===== src/rtl/hazard_ctrl.sv =====
// hazard_ctrl: pipeline stall/flush/forwarding control with a syscall drain FSM.
// Define HAZARD_STATS_EN to add stall/flush event counters.
module hazard_ctrl #(
  parameter int DRAIN_CYCLES = 3
) (
  input  logic       i_clk,
  input  logic       i_rst_n,
  input  logic [4:0] i_rs_d,
  input  logic [4:0] i_rt_d,
  input  logic [4:0] i_rs_e,
  input  logic [4:0] i_rt_e,
  input  logic [4:0] i_write_reg_e,
  input  logic [4:0] i_write_reg_m,
  input  logic [4:0] i_write_reg_w,
  input  logic       i_reg_write_e,
  input  logic       i_reg_write_m,
  input  logic       i_reg_write_w,
  input  logic       i_mem_to_reg_e,
  input  logic       i_mem_to_reg_m,
  input  logic       i_branch_d,
  input  logic       i_pc_src_d,
  input  logic       i_syscall_e,
  output logic       o_stall_f,
  output logic       o_stall_d,
  output logic       o_flush_d,
  output logic       o_flush_e,
  output logic       o_fwd_a_d,
  output logic       o_fwd_b_d,
  output logic [1:0] o_fwd_a_e,
  output logic [1:0] o_fwd_b_e,
  output logic       o_syscall_go
`ifdef HAZARD_STATS_EN
  ,
  output logic [31:0] o_stall_cnt,
  output logic [31:0] o_flush_cnt
`endif
);
  typedef enum logic [1:0] {IDLE, DRAIN, FIRE} state_t;
  state_t     r_state, w_next;
  logic [3:0] r_cnt;
  logic       r_go;
  logic       w_lw, w_br, w_hold;
  // A write to r0 is never a real producer, so it never matches.
  function automatic logic hit(input logic we, input logic [4:0] wr, input logic [4:0] rd);
    return we && (wr != 5'd0) && (wr == rd);
  endfunction
  assign w_lw = i_mem_to_reg_e && (i_rt_e != 5'd0) && (i_rt_e == i_rs_d || i_rt_e == i_rt_d);
  assign w_br = i_branch_d && (hit(i_reg_write_e, i_write_reg_e, i_rs_d) ||
                               hit(i_reg_write_e, i_write_reg_e, i_rt_d) ||
                               hit(i_mem_to_reg_m, i_write_reg_m, i_rs_d) ||
                               hit(i_mem_to_reg_m, i_write_reg_m, i_rt_d));
  assign w_hold = i_rst_n && (w_lw || w_br || r_state != IDLE);
  assign o_stall_f = w_hold;
  assign o_stall_d = w_hold;
  assign o_flush_e = !i_rst_n || w_hold;
  assign o_flush_d = i_rst_n && i_pc_src_d && !w_hold;
  assign o_fwd_a_d = i_rst_n && hit(i_reg_write_m, i_write_reg_m, i_rs_d);
  assign o_fwd_b_d = i_rst_n && hit(i_reg_write_m, i_write_reg_m, i_rt_d);
  assign o_fwd_a_e = !i_rst_n ? 2'b00 : hit(i_reg_write_m, i_write_reg_m, i_rs_e) ? 2'b10 :
                     hit(i_reg_write_w, i_write_reg_w, i_rs_e) ? 2'b01 : 2'b00;
  assign o_fwd_b_e = !i_rst_n ? 2'b00 : hit(i_reg_write_m, i_write_reg_m, i_rt_e) ? 2'b10 :
                     hit(i_reg_write_w, i_write_reg_w, i_rt_e) ? 2'b01 : 2'b00;
  assign o_syscall_go = r_go;
  always_comb begin
    w_next = IDLE;
    if (r_state == IDLE) w_next = i_syscall_e ? DRAIN : IDLE;
    else if (r_state == DRAIN) w_next = (r_cnt == 4'd0) ? FIRE : DRAIN;
  end
  always_ff @(posedge i_clk or negedge i_rst_n) begin
    if (!i_rst_n) begin
      r_state <= IDLE;
      r_cnt   <= 4'd0;
      r_go    <= 1'b0;
    end else begin
      r_state <= w_next;
      r_cnt   <= (r_state == IDLE && i_syscall_e) ? 4'(DRAIN_CYCLES - 1) :
                 (r_state == DRAIN && r_cnt != 4'd0) ? r_cnt - 4'd1 : r_cnt;
      r_go    <= (r_state == DRAIN) && (r_cnt == 4'd0);
    end
  end
`ifdef HAZARD_STATS_EN
  always_ff @(posedge i_clk or negedge i_rst_n) begin
    if (!i_rst_n) begin
      o_stall_cnt <= 32'd0;
      o_flush_cnt <= 32'd0;
    end else begin
      o_stall_cnt <= o_stall_cnt + 32'(o_stall_d);
      o_flush_cnt <= o_flush_cnt + 32'(o_flush_d);
    end
  end
`endif
endmodule


===== config.mk =====
export PLATFORM = asap7
export DESIGN_NAME = hazard_ctrl
export DESIGN_NICKNAME = d
export VERILOG_FILES = /design/src/rtl/hazard_ctrl.sv
export SDC_FILE = /design/constraint.sdc
export NUM_CORES = 1
export LEC_CHECK = 0
export BUFFER_PORTS_ARGS = -buffer_cell BUFx4_ASAP7_75t_R
export CELL_PAD_IN_SITES_DETAIL_PLACEMENT = 0
export CELL_PAD_IN_SITES_GLOBAL_PLACEMENT = 2
export CORE_MARGIN = 1
export CORE_UTILIZATION = 27
export CORNER = TC
export DETAILED_ROUTE_END_ITERATION = 8
export MAX_ROUTING_LAYER = M5
export PLACE_DENSITY = 0.84
export SYNTH_ARGS = -nofsm -noshare
export SYNTH_HDL_FRONTEND = slang
export SYNTH_SLANG_ARGS = --single-unit

===== constraint.sdc =====
# times in ps, capacitances in fF
create_clock -name i_clk -period 370 [get_ports i_clk]
set_clock_uncertainty 15 [all_clocks]
set_input_delay 111 -clock i_clk [delete_from_list [all_inputs] [get_ports i_clk]]
set_output_delay 111 -clock i_clk [all_outputs]
set_load 3 [all_outputs]

======== Word level (Yosys, flattened, before mapping) ========
Index checks and enable logic that the tools add are counted.
operators by class
  eq/ne operators ......................... 11
  $lt $le $gt $ge ......................... 0
  shifts and indexed selects .............. 0
  multipliers ............................. 0
  reductions and logical operators ........ 43
  divide/modulo/power cells ............... 0
  bitwise logic cells ..................... 0
  add/sub/neg operators ................... 1
  mux-type cells .......................... 12
operator list
  cell                                               count
  == test 5 bit                                      10
  logical AND 1 bit                                  25
  nonzero test 5 bit                                 4
  two-way mux 2 bit                                  7
  two-way mux 4 bit                                  2
  logical OR 1 bit                                   7
  logical NOT 4 bit                                  1
  nonzero test 2 bit                                 2
  nonzero test 4 bit                                 1
  subtractor 4 x 1 -> 4 bit (second input constant)  1
  two-way mux 1 bit                                  3
  == test 2 x 1 -> 1 bit (second input constant)     1
  logical NOT 1 bit                                  2
  logical NOT 2 bit                                  1
word-level totals
  bits in read-only memories .............. 0
  logic and storage cells ................. 70
  bits in latches ......................... 0
  memories kept ........................... 0
  flip-flop bits (word level) ............. 7
  input port bits ......................... 45
  RAM bits ................................ 0

======== Depth between registers and ports, before layout ========
Gate-level depths: netlist of run 1.
  depth in word-level cells ............... 12
  mapped depth ............................ 6
  mapped depth without buffers ............ 5

======== Worst setup path before layout of run 1 ========
OpenSTA, ideal clock, no wires.
  path kind ............................... input-to-output
  from .................................... in i_write_reg_m[1]
  to ...................................... out o_stall_f
  stages .................................. 6
  arrival ................................. 278.6 ps
  setup slack ............................. -34.6 ps
  path through ............................ OR5x1 -> AND3x2 -> OAI21x1 -> AND4x2 -> NOR2x1 -> BUFx2
between the ends
  cells in the longest elaborated chain, start to end .. 9
ends and longest elaborated chain
  what                             RTL line  source
  start, declared                  13        input logic [4:0] i_write_reg_m,
  nonzero test 5 bit               45        return we && (wr != 5'd0) && (wr == rd);
  logical AND 1 bit (2 in a row)   45
  logical OR 1 bit                 49        hit(i_reg_write_e, i_write_reg_e, i_rt_d) ||
  logical OR 1 bit *               50        hit(i_mem_to_reg_m, i_write_reg_m, i_rs_d) ||
  logical AND 1 bit *              48        assign w_br = i_branch_d && (hit(i_reg_write_e, i_write_reg_e, i_rs_d) ||
  logical OR 1 bit * (2 in a row)  52        assign w_hold = i_rst_n && (w_lw || w_br || r_state != IDLE);
  logical AND 1 bit *              52
  end, declared                    23        output logic o_stall_f,
Every way passes the cells marked *; elsewhere a longest branch is shown, timed or not.

======== Worst setup path after layout of run 1 ========
  from .................................... in i_write_reg_m[3]
  to ...................................... out o_flush_d
between the ends
  cells in the longest elaborated chain, start to end .. 11
ends and longest elaborated chain
  what                             RTL line  source
  nonzero test 5 bit               45
  logical AND 1 bit (2 in a row)   45
  logical OR 1 bit                 49
  logical OR 1 bit *               50
  logical AND 1 bit *              48
  logical OR 1 bit * (2 in a row)  52
  logical AND 1 bit *              52
  logical NOT 1 bit *              56        assign o_flush_d = i_rst_n && i_pc_src_d && !w_hold;
  logical AND 1 bit *              56
  end, declared                    25        output logic o_flush_d,
Marked as above.

==> PnR_summary.wiki, run 1 <==
{| class="wikitable"
! Metric !! Value
|-
| Final std cells w/o fill || 253
|-
| Design area || 28.2 um2
|-
| Sequential Area || 2.27 um2
|-
| Core Box Area || 58.4 um2
|-
| Global routing usage summed across all routing layers || 7.72%
|-
| Worst Path Arrival || 302 ps
|-
| Post-DP HPWL || 401 um
|-
| Yosys cell types || 21
|-
| Relative slew margins || 85.5%
|-
| FF-to-FF setup slack || 137 ps
|-
| Combinational Power Share || 72.6%
|-
| Most instantiated flip-flop cell in the synthesis netlist || DFFASRHQNx1_ASAP7_75t_R
|-
| Drt drc || 0
|-
| Summed instance area of the synthesized netlist || 16.2 um2
|-
| X dimension of the die || 9.75 um
|-
| Critical Path RT || 244 ps
|-
| H-tree levels || 1
|-
| Nets || 244
|-
| Post-layout power || 164 uW
|-
| Kind of cell adding the most delay to the critical path || simple AND/OR/NAND/NOR gates
|-
| Pin count of the biggest net entering global routing || 13
|-
| Fraction of synthesized cell area taken by the top area cell type || 40.5%
|-
| Clock transition at the register clock pins on the worst setup and hold paths after CTS || 13 ps
|-
| #FFs+latches synth || 6
|-
| Cell-internal power || 105 uW
|-
| First-pass GRT wire length || 743 um
|-
| Hold WC Path Type || flop to flop
|-
| Failing checks || negative setup slack
|-
| First-pass DRT Iterations || 2
|-
| Number of cells in the design after placement || 247
|-
| Clock insertion delay at the later pin of the skew report || 36 ps
|-
| NetSw || 59.9 uW
|-
| Post-DR wirelength/cell || 1.76 um
|-
| Final wirelength || 445 um
|-
| Cell type with the largest total area after synthesis || XNOR2x2_ASAP7_75t_R
|-
| IO Port Bufs || 55
|-
| Master cell of the clock root buffer || BUFx2_ASAP7_75t_R
|-
| Num rows || 28
|-
| Post-synthesis sequential area ratio || 14.0%
|-
| Number of buffers between clock root and the deepest sink || 2
|-
| Result of the run || finished with violations
|-
| Number of synthesis warnings || 1
|-
| CTS tree || done
|-
| Endpoint of the most critical setup path || o_flush_d
|-
| Critical Path Source Type || input pin
|-
| Total cell area at the placement stage || 25.2 um2
|-
| Max-cap violation count || 0
|-
| Most frequent cell after synthesis || XNOR2x2_ASAP7_75t_R
|-
| Worst reg2reg startpoint || r_cnt[3]
|-
| Share of cells above drive strength 1 || 73.1%
|-
| Area of combinational cells with multiple inputs || 14.1 um2
|-
| Signed area change from the synthesized netlist to the final layout || 73.5%
|-
| Critical path's most frequent cell || AND3x2_ASAP7_75t_R
|-
| Type of element capturing the critical path || primary output
|-
| Critical path class || input pin to primary output
|-
| Critical Path Fanout Max || 4
|-
| Switching portion of total power || 36.4%
|-
| Part of the power in the clock network || 9.2%
|-
| I/O Pins || 56
|-
| Async set-or-reset flop fraction in the synthesized netlist || 100%
|-
| Period Utilization, post-route || 116%
|-
| Cell Pwr Density || 5840 mW/mm2
|-
| Final estimated routing congestion in global placement || 0.605
|-
| Number of slew-limit violations in the final report || 0
|-
| Reg2reg end || r_cnt[1]
|-
| Number of setup violations in the final report || 10
|-
| Min Tclk post-route || 428 ps
|-
| Reg2Reg Depth || 5
|-
| Worst Tran Pin Value || 46.3 ps
|-
| Start point of the critical path || i_write_reg_m[3]
|-
| Global-route congestion overflow total || 0
|-
| Static Leak || 25.5 nW
|-
| Worst path depth || 7
|-
| Vias in the first global route || 1,573
|-
| Number of CTS-inserted buffers || 3
|-
| Cells after Synth || 115
|-
| Count of nets left with antenna violations after detail routing || 0
|-
| Initial DRC count || 15
|-
| Final worst setup slack || -57.7 ps
|-
| Antenna diode count || 0
|-
| Highest achievable clock rate || 2340 MHz
|-
| Filler instances || 280
|-
| Register share of total power || 18.1%
|-
| Die Area || 95.1 um2
|-
| Commonest cells in the netlist || XNOR2x2_ASAP7_75t_R, XOR2x2_ASAP7_75t_R, AND3x1_ASAP7_75t_R, NAND2x1_ASAP7_75t_R
|-
| Final Hold Violating Endpoints || 0
|-
| Largest cells by area after synthesis || XNOR2x2_ASAP7_75t_R, DFFASRHQNx1_ASAP7_75t_R, XOR2x2_ASAP7_75t_R
|-
| Worst vdd ir || 1440 uV
|-
| Setup repair after global routing missed its margin || yes
|-
| Max incr delay on CP || 53 ps
|-
| Y dimension of the die || 9.75 um
|-
| Sink Count || 6
|-
| Total vias in the final route || 1,402
|-
| Initial Utilization || 27.8%
|-
| Cells along the critical path || BUFx12f > OR5x1 > AND3x2 > OAI21x1 > AND4x2 > AND3x2 > BUFx6f
|-
| Per-cell via count in the routed design || 5.54
|-
| Critical-path top delay cell || OR5x1_ASAP7_75t_R
|-
| Count of buffer and inverter cells on the critical path || 2
|-
| Mean instance size in the synthesized netlist || 0.141 um2
|}
-- placed cells by master, fill, tap and decap left out, types with 8 or more instances in the layout --
| cell | count |
|---|---|
| NAND2x1_ASAP7_75t_R | 8 |
| AND3x1_ASAP7_75t_R | 8 |
| BUFx4_ASAP7_75t_R | 20 |
| XNOR2x2_ASAP7_75t_R | 41 |
| XOR2x2_ASAP7_75t_R | 10 |
| BUFx4f_ASAP7_75t_R | 17 |
| BUFx3_ASAP7_75t_R | 11 |
| BUFx6f_ASAP7_75t_R | 25 |
-- layer usage --
layer / vias to the layer above / GRT usage, % / routed length, um
M5: 0 / 1.50 / 18
M2: 728 / 12.9 / 180
M6: 0 / - / 0
M4: 30 / 2.66 / 39
M3: 81 / 11.7 / 207
M7: - / - / 0
M1: 563 / - / -
-- layout make-up --
cell class	count	area share, %
sequential	6	8.08
clock buffer	3	0.777
timing repair buffer	76	33.5
tap	56	5.80
inverter	5	0.777
multi-input combinational	101	50.2
tie	6	0.932
-- cells by family (layout without fill, tap and decap cells) --
logic type	Yosys count	count (layout)	synth area share, %
AO/OA/AOI/OAI	6	6	4.13
buffers and inverters	7	84	2.25
AND/OR/NAND/NOR	44	44	28.9
XOR/XNOR	51	51	50.4
flip-flops	6	6	14.0
other	1	6	0.270
-- per-stage QoR --
stage | TNS [ps] | hold WS [ps] | util, % | setup WS (ps)
2_1_floorplan | -55.2 | 55.2 | - | -25.6
3_3_place_gp | -517 | 58.0 | 43.1 | -76.0
3_5_place_dp | -531 | 58.1 | 43.1 | -78.2
4_1_cts | -393 | 59.0 | 48.2 | -59.5
5_1_grt | -409 | 62.8 | 48.2 | -62.3
6_report | -363 | 58.8 | 48.2 | -57.7
-- worst min-delay path by stage --
stage          startpoint          to  slack, ps  depth (start not counted)
2_1_floorplan  r_state[0]  r_state[0]         55                          2
3_3_place_gp   r_state[0]  r_state[0]         58                          2
3_5_place_dp   r_state[0]  r_state[0]         58                          2
4_1_cts        r_state[0]  r_state[0]         59                          2
5_1_grt        r_state[0]  r_state[0]         63                          2
6_report       r_state[0]  r_state[0]         59                          2
-- sequential cells by signal, indices dropped and copies added, names as in the netlist --
register,flops
r_cnt,4
o_syscall_go,1
r_state,1
-- power groups by stage --
stage	clock (mW)	sequential, mW	combinational, mW
2_1_floorplan	0	0.0293	0.0745
3_3_place_gp	0	0.0300	0.107
3_5_place_dp	0	0.0300	0.109
4_1_cts	0.0153	0.0298	0.120
5_1_grt	0.0160	0.0302	0.124
6_report	0.0152	0.0298	0.119
-- timing repair --
item                       4_1_cts  5_1_grt
hold buffers                     0        0
pin swaps                       41       10
resized for setup               78        2
setup buffers                    3        1
setup endpoints to repair       10       10
-- worst reg2reg max path, stage delays in order, from the launching register on --
cell,delay [ps]
DFFASRHQNx1_ASAP7_75t_R,71
AND4x1_ASAP7_75t_R,37
OR3x1_ASAP7_75t_R,22
OR2x2_ASAP7_75t_R,24
XNOR2x2_ASAP7_75t_R,36
NAND2x1_ASAP7_75t_R,10
Note: power is estimated with default switching activity, not from simulation.
==> run 2, diff against run 1 <==
==> constraint.sdc (replaced) <==
# times in ps, capacitances in fF
create_clock -name i_clk -period 370 [get_ports i_clk]
set_clock_uncertainty 15 [all_clocks]
set_input_delay 0 -clock i_clk [delete_from_list [all_inputs] [get_ports i_clk]]
set_output_delay 0 -clock i_clk [all_outputs]
set_load 3 [all_outputs]
==> run 2 against run 1 <==
- the run now ends clean
- wire length shrank 3.6%
- critical path depth shrank 3
- total power shrank 7.5%
- maximum frequency grew 69%
- die area is the same
- hold slack lost 55 ps
- sequential cell count is the same
- count of clock-buffer cells in the layout is the same
- sequential power is essentially flat
- critical path type is now flop to primary output
==> PnR_summary.wiki, run 2 (synthesis gave the netlist of run 1 again) <==
{| class="wikitable"
! Metric !! Value
|-
| Signed area change from the synthesized netlist to the final layout || 49.1%
|-
| Global routing usage summed across all routing layers || 7.44%
|-
| Min Tclk post-route || 253 ps
|-
| Number of buffers between clock root and the deepest sink || 2
|-
| Setup repair after global routing missed its margin || no
|-
| Share of cells above drive strength 1 || 68.7%
|-
| Worst reg2reg startpoint || r_cnt[3]
|-
| Total cell area at the placement stage || 23.5 um2
|-
| M2 routed wirelength after detailed routing || 167 um
|-
| Post-DR wirelength/cell || 1.80 um
|-
| Final worst setup slack || 117 ps
|-
| Sink Count || 6
|-
| Worst vdd ir || 1930 uV
|-
| I/O Pins || 56
|-
| Number of CTS-inserted buffers || 3
|-
| Cell Pwr Density || 6290 mW/mm2
|-
| Critical-path top delay cell || DFFASRHQNx1_ASAP7_75t_R
|-
| Worst Path Arrival || 238 ps
|-
| Vias in the first global route || 1,451
|-
| Result of the run || finished, final reports clean
|-
| Pin count of the biggest net entering global routing || 10
|-
| Max incr delay on CP || 68 ps
|-
| Per-cell via count in the routed design || 5.78
|-
| Highest achievable clock rate || 3960 MHz
|-
| Worst Tran Pin Value || 43.1 ps
|-
| Die Area || 95.1 um2
|-
| Setup Slack @ Placement || 136 ps
|-
| Clock transition at the register clock pins on the worst setup and hold paths after CTS || 14 ps
|-
| Global-route congestion overflow total || 0
|-
| Relative slew margins || 86.5%
|-
| Count of nets left with antenna violations after detail routing || 0
|-
| Reg2Reg Depth || 5
|-
| Most frequent standard cell in the layout excluding fill and tap cells || BUFx4_ASAP7_75t_R
|-
| Master cell of the clock root buffer || BUFx2_ASAP7_75t_R
|-
| Part of the power in the clock network || 10.0%
|-
| Critical path class || flop to primary output
|-
| Largest register by flop count || r_cnt
|-
| Initial Utilization || 27.8%
|-
| H-tree levels || 1
|-
| Register share of total power || 19.7%
|-
| Nets || 229
|-
| FF-to-FF setup slack || 141 ps
|-
| Num rows || 28
|-
| X dimension of the die || 9.75 um
|-
| Area of combinational cells with multiple inputs || 13.5 um2
|-
| Sum of negative setup slack || 0 ps
|-
| NetSw || 56.8 uW
|-
| Number of cells in the design after placement || 229
|-
| Routed wl M4 || 39 um
|-
| Cell-internal power || 95.4 uW
|-
| Post-layout power || 152 uW
|-
| Post-DP HPWL || 380 um
|-
| Final wirelength || 429 um
|-
| Critical Path Source Type || flop
|-
| Design area || 24.2 um2
|-
| Reg2reg end || r_cnt[1]
|-
| Critical Path RT || 355 ps
|-
| First-pass DRT Iterations || 2
|-
| Critical Path Fanout Max || 4
|-
| Leading cell types in the layout, fill and taps excluded || BUFx4_ASAP7_75t_R, XNOR2x2_ASAP7_75t_R, XOR2x2_ASAP7_75t_R
|-
| Combinational Power Share || 70.3%
|-
| Initial DRC count || 6
|-
| Type of element capturing the critical path || primary output
|-
| Flip-flop count of the largest register after layout || 4
|-
| Clock insertion delay at the later pin of the skew report || 36 ps
|-
| Number of slew-limit violations in the final report || 0
|-
| Cells along the critical path || AND2x2 > AND4x2 > AND3x2 > BUFx4
|-
| Sequential Area || 2.27 um2
|-
| Switching portion of total power || 37.3%
|-
| Static Leak || 19.4 nW
|-
| Antenna diode count || 0
|-
| Hold WC Path Type || input pin to async pin
|-
| Filler instances || 268
|-
| CTS tree || done
|-
| Number of setup violations in the final report || 0
|-
| Core Box Area || 58.4 um2
|-
| Setup Fix Bufs, Post-CTS || 0
|-
| Drt drc || 0
|-
| IO Port Bufs || 55
|-
| Final estimated routing congestion in global placement || 0.604
|-
| Final Hold Violating Endpoints || 0
|-
| Routed wl M3 || 201 um
|-
| Total vias in the final route || 1,375
|-
| Max-cap violation count || 0
|-
| Final std cells w/o fill || 238
|-
| Highest metal layer with signal wires || M5
|-
| Period Utilization, post-route || 68.3%
|-
| Y dimension of the die || 9.75 um
|-
| First-pass GRT wire length || 705 um
|}
-- run 2: timing repair --
action | in CTS | in global routing
gates resized for setup | 0 | 0
hold endpoints to repair | 11 | 0
hold buffers | 6 | 0
-- run 2: worst max path at each step --
stage,from,end,slack (ps),depth (start not counted)
floorplan,r_cnt[3],r_cnt[1],145,5
global placement,r_cnt[3],r_cnt[1],141,5
detailed placement,r_cnt[3],r_cnt[1],136,5
CTS,o_syscall_go,o_flush_d,116,4
global route,o_syscall_go,o_flush_d,109,4
finish,o_syscall_go,o_flush_d,117,4
-- run 2: per-layer routing --
metal	vias to the layer above	global-route usage, %
M1	533	-
M2	718	12.1
M3	99	11.4
M4	25	2.61
M5	0	1.63
M6	0	-
M7	-	-
-- run 2: power groups by stage --
| stage | sequential (mW) | combinational (mW) | clock [mW] |
|---|---|---|---|
| floorplan | 0.0293 | 0.0715 | 0 |
| global placement | 0.0301 | 0.103 | 0 |
| detailed placement | 0.0301 | 0.104 | 0 |
| CTS | 0.0299 | 0.108 | 0.0156 |
| global route | 0.0304 | 0.112 | 0.0165 |
| finish | 0.0299 | 0.107 | 0.0152 |
-- run 2: layout make-up --
class                   instances  share of cell area, %
inverters                       5                  0.904
repair buffers                 61                   25.0
flip-flops and latches          6                   9.40
tie cells                       6                   1.08
clock buffers                   3                  0.904
well taps                      56                   6.75
multi-input cells             101                   56.0
-- run 2: worst max-delay path, delay by kind of cell (launching register included) --
family	cells	cell delay [ps]
buf+inv	1	26
simple gates	3	107
flops	1	68
-- run 2: stage by stage --
step	hold WS (ps)	utilization [%]
floorplan	-36.2	-
global placement	-10.7	40.3
detailed placement	-10.5	40.3
CTS	5.04	41.5
global route	7.05	41.5
finish	3.69	41.5
==> run 3, diff against run 2 <==
--- a/config.mk
+++ b/config.mk
@@ -5,11 +5,12 @@
 export SDC_FILE = /design/constraint.sdc
 export NUM_CORES = 1
 export LEC_CHECK = 0
+export ABC_AREA = 1
 export BUFFER_PORTS_ARGS = -buffer_cell BUFx4_ASAP7_75t_R
 export CELL_PAD_IN_SITES_DETAIL_PLACEMENT = 0
 export CELL_PAD_IN_SITES_GLOBAL_PLACEMENT = 2
 export CORE_MARGIN = 1
-export CORE_UTILIZATION = 27
+export CORE_UTILIZATION = 28
 export CORNER = TC
 export DETAILED_ROUTE_END_ITERATION = 8
 export MAX_ROUTING_LAYER = M5
==> constraint.sdc (replaced) <==
# times in ps, capacitances in fF
create_clock -name i_clk -period 220 [get_ports i_clk]
set_clock_uncertainty 15 [all_clocks]
set_input_delay 0 -clock i_clk [delete_from_list [all_inputs] [get_ports i_clk]]
set_output_delay 0 -clock i_clk [all_outputs]
set_load 3 [all_outputs]
==> run 3 against run 2 <==
- the flow now finishes with violations (negative setup slack)
- wire length decreased by 8.6%
- non-clock buffer count is 5 higher
- critical path depth rose by 3
- total power grew 120%
- sequential power grew 89%
- sequential cell count unchanged
- worst setup slack lost 130 ps
- via count down 0.22%
- largest cell class unchanged
==> PnR_summary.wiki, run 3 <==
{| class="wikitable"
! Metric !! Value
|-
| Final estimated routing congestion in global placement || 0.576
|-
| Number of setup violations in the final report || 6
|-
| IO Port Bufs || 55
|-
| Cells after Synth || 143
|-
| Highest achievable clock rate || 4300 MHz
|-
| Largest cells by area after synthesis || XOR2x2_ASAP7_75t_R, DFFASRHQNx1_ASAP7_75t_R, NOR2x1_ASAP7_75t_R
|-
| Largest register by flop count || r_cnt
|-
| Most instantiated flip-flop cell in the synthesis netlist || DFFASRHQNx1_ASAP7_75t_R
|-
| Sink Count || 6
|-
| Drt drc || 0
|-
| Vias in the first global route || 1,500
|-
| Core Box Area || 66.5 um2
|-
| Per-cell via count in the routed design || 5.06
|-
| Worst vdd ir || 3080 uV
|-
| Critical Path Fanout Max || 2
|-
| Initial DRC count || 9
|-
| Mean instance size in the synthesized netlist || 0.133 um2
|-
| Leading cell types in the layout, fill and taps excluded || BUFx4_ASAP7_75t_R, XOR2x2_ASAP7_75t_R, NOR2x1_ASAP7_75t_R
|-
| Final Hold Violating Endpoints || 0
|-
| Period Utilization, post-route || 106%
|-
| Num rows || 30
|-
| Max-cap violation count || 0
|-
| Post-DP HPWL || 357 um
|-
| Flip-flop count of the largest register after layout || 4
|-
| X dimension of the die || 10.2 um
|-
| Signed area change from the synthesized netlist to the final layout || 43.9%
|-
| Type of element capturing the critical path || flop
|-
| Post-synthesis sequential area ratio || 12.0%
|-
| Async set-or-reset flop fraction in the synthesized netlist || 100%
|-
| Total vias in the final route || 1,372
|-
| Nets || 258
|-
| Count of nets left with antenna violations after detail routing || 0
|-
| Number of buffers between clock root and the deepest sink || 2
|-
| Critical Path RT || 224 ps
|-
| CTS tree || done
|-
| Y dimension of the die || 10.2 um
|-
| Worst Path Arrival || 236 ps
|-
| Clock insertion delay at the later pin of the skew report || 36 ps
|-
| Cell Pwr Density || 12,000 mW/mm2
|-
| Number of synthesis warnings || 1
|-
| Initial Utilization || 28.6%
|-
| Failing checks || negative setup slack
|-
| Clock transition at the register clock pins on the worst setup and hold paths after CTS || 12 ps
|-
| Critical path class || flop to flop
|-
| Relative slew margins || 82.4%
|-
| Worst Tran Pin Value || 56.5 ps
|-
| Die Area || 105 um2
|-
| First-pass DRT Iterations || 3
|-
| Global-route congestion overflow total || 0
|-
| Filler instances || 352
|-
| Antenna diode count || 0
|-
| Most frequent standard cell in the layout excluding fill and tap cells || BUFx4_ASAP7_75t_R
|-
| Summed instance area of the synthesized netlist || 19.0 um2
|-
| Pin count of the biggest net entering global routing || 8
|-
| Setup repair after global routing missed its margin || yes
|-
| First-pass GRT wire length || 653 um
|-
| Sequential Area || 2.27 um2
|-
| Number of CTS-inserted buffers || 3
|-
| Share of cells above drive strength 1 || 57.3%
|-
| Critical Path Source Type || flop
|-
| Post-layout power || 328 uW
|-
| Result of the run || finished with violations
|-
| Cell type with the largest total area after synthesis || XOR2x2_ASAP7_75t_R
|-
| Number of slew-limit violations in the final report || 0
|-
| Yosys cell types || 24
|-
| Post-DR wirelength/cell || 1.45 um
|-
| Final wirelength || 392 um
|-
| #FFs+latches synth || 6
|-
| Hold WC Path Type || input pin to flop
|-
| Commonest cells in the netlist || XOR2x2_ASAP7_75t_R, NOR2x1_ASAP7_75t_R, NAND2x1_ASAP7_75t_R
|-
| Master cell of the clock root buffer || BUFx2_ASAP7_75t_R
|-
| Static Leak || 22.0 nW
|-
| Setup Slack @ Placement || -13.7 ps
|-
| Global routing usage summed across all routing layers || 6.56%
|-
| I/O Pins || 56
|-
| Area of combinational cells with multiple inputs || 15.8 um2
|-
| Min Tclk post-route || 233 ps
|-
| Final worst setup slack || -12.7 ps
|-
| Most frequent cell after synthesis || XOR2x2_ASAP7_75t_R
|-
| H-tree levels || 1
|-
| Fraction of synthesized cell area taken by the top area cell type || 29.5%
|}
==> run 3: changes by cell type after synthesis, sizes merged, moves of 5 or more <==
| cell | change |
|---|---|
| OR4 | +5 |
| XNOR2 | -32 |
| AND4 | -7 |
| NOR2 | +21 |
| NAND3 | +7 |
| OR5 | -5 |
| AND3 | -5 |
| XOR2 | +32 |
| AND5 | -6 |
==> run 3: layout make-up <==
cell class / count / area share (%)
Timing Repair Buffer: 66 / 24.7
Inverter: 7 / 1.12
Tie cell: 6 / 0.958
Multi-Input combinational cell: 123 / 57.7
Clock buffer: 3 / 0.799
Sequential cell: 6 / 8.31
Tap cell: 60 / 6.39
==> run 3: stage by stage <==
step	hold slack, ps	setup TNS (ps)	area (um2)	util (%)	instances
after floorplan	-36.2	-23.4	19.3	-	148
after CTS	0.921	-46.8	27.2	40.9	270
after detailed placement	-9.64	-13.7	26.4	39.7	262
final	1.92	-40.8	27.4	41.2	271
after global placement	-10.3	-9.55	26.4	39.7	262
after global routing	0.245	-89.6	27.4	41.2	271
==> run 3: worst paths after layout <==
path	start	to	cells past startpoint	slack [ps]
min	i_syscall_e	r_state[0]	3	2
min in group asynchronous	i_rst_n	r_cnt[3]	4	7
max reg2reg	r_cnt[1]	r_cnt[2]	7	-13
max in group asynchronous	i_rst_n	r_state[0]	4	165
max	r_cnt[1]	r_cnt[2]	7	-13
min reg2reg	r_cnt[3]	r_cnt[3]	1	54
==> run 3: where the power goes <==
| part | leakage, nW | switching [mW] | internal [mW] | total (mW) |
|---|---|---|---|---|
| clock | 0.205 | 0.0113 | 0.0138 | 0.0251 |
| combinational | 20.8 | 0.104 | 0.142 | 0.246 |
| sequential | 0.990 | 0.00897 | 0.0475 | 0.0564 |
==> run 3: routing by layer <==
layer / GRT usage, % / wire length [um]
M7: - / 0
M6: - / 0
M5: 2.00 / 25
M4: 1.44 / 31
M3: 10.5 / 187
M2: 10.5 / 147
==> run 3: worst max-delay path, stage by stage, from the launching register on <==
cell and delay (ps):
DFFASRHQNx1_ASAP7_75t_R 60, AND3x1_ASAP7_75t_R 26, NAND2x1_ASAP7_75t_R 12, AND3x1_ASAP7_75t_R 31
NAND2x1_ASAP7_75t_R 14, NOR2x1_ASAP7_75t_R 16, XOR2x2_ASAP7_75t_R 32, NOR2x2_ASAP7_75t_R 9
==> run 3: kinds of logic (layout without fill, tap and decap cells) <==
| logic type | after synthesis | in the layout | synth area share [%] |
|---|---|---|---|
| xor+xnor | 51 | 51 | 43.6 |
| simple gates | 62 | 62 | 33.1 |
| other cells | 1 | 6 | 0.230 |
| buf+inv | 13 | 76 | 5.06 |
| compound gates | 10 | 10 | 6.05 |
| flops | 6 | 6 | 12.0 |
==> run 3: what timing repair did <==
item                                    4_1_cts  5_1_grt
endpoints found under the setup margin        5        7
gates cloned                                  0        0
setup buffers                                 2        1
gates resized for setup                       7        3
pin swaps                                     3        1
hold buffers                                  3        0
endpoints found under the hold margin         6        0
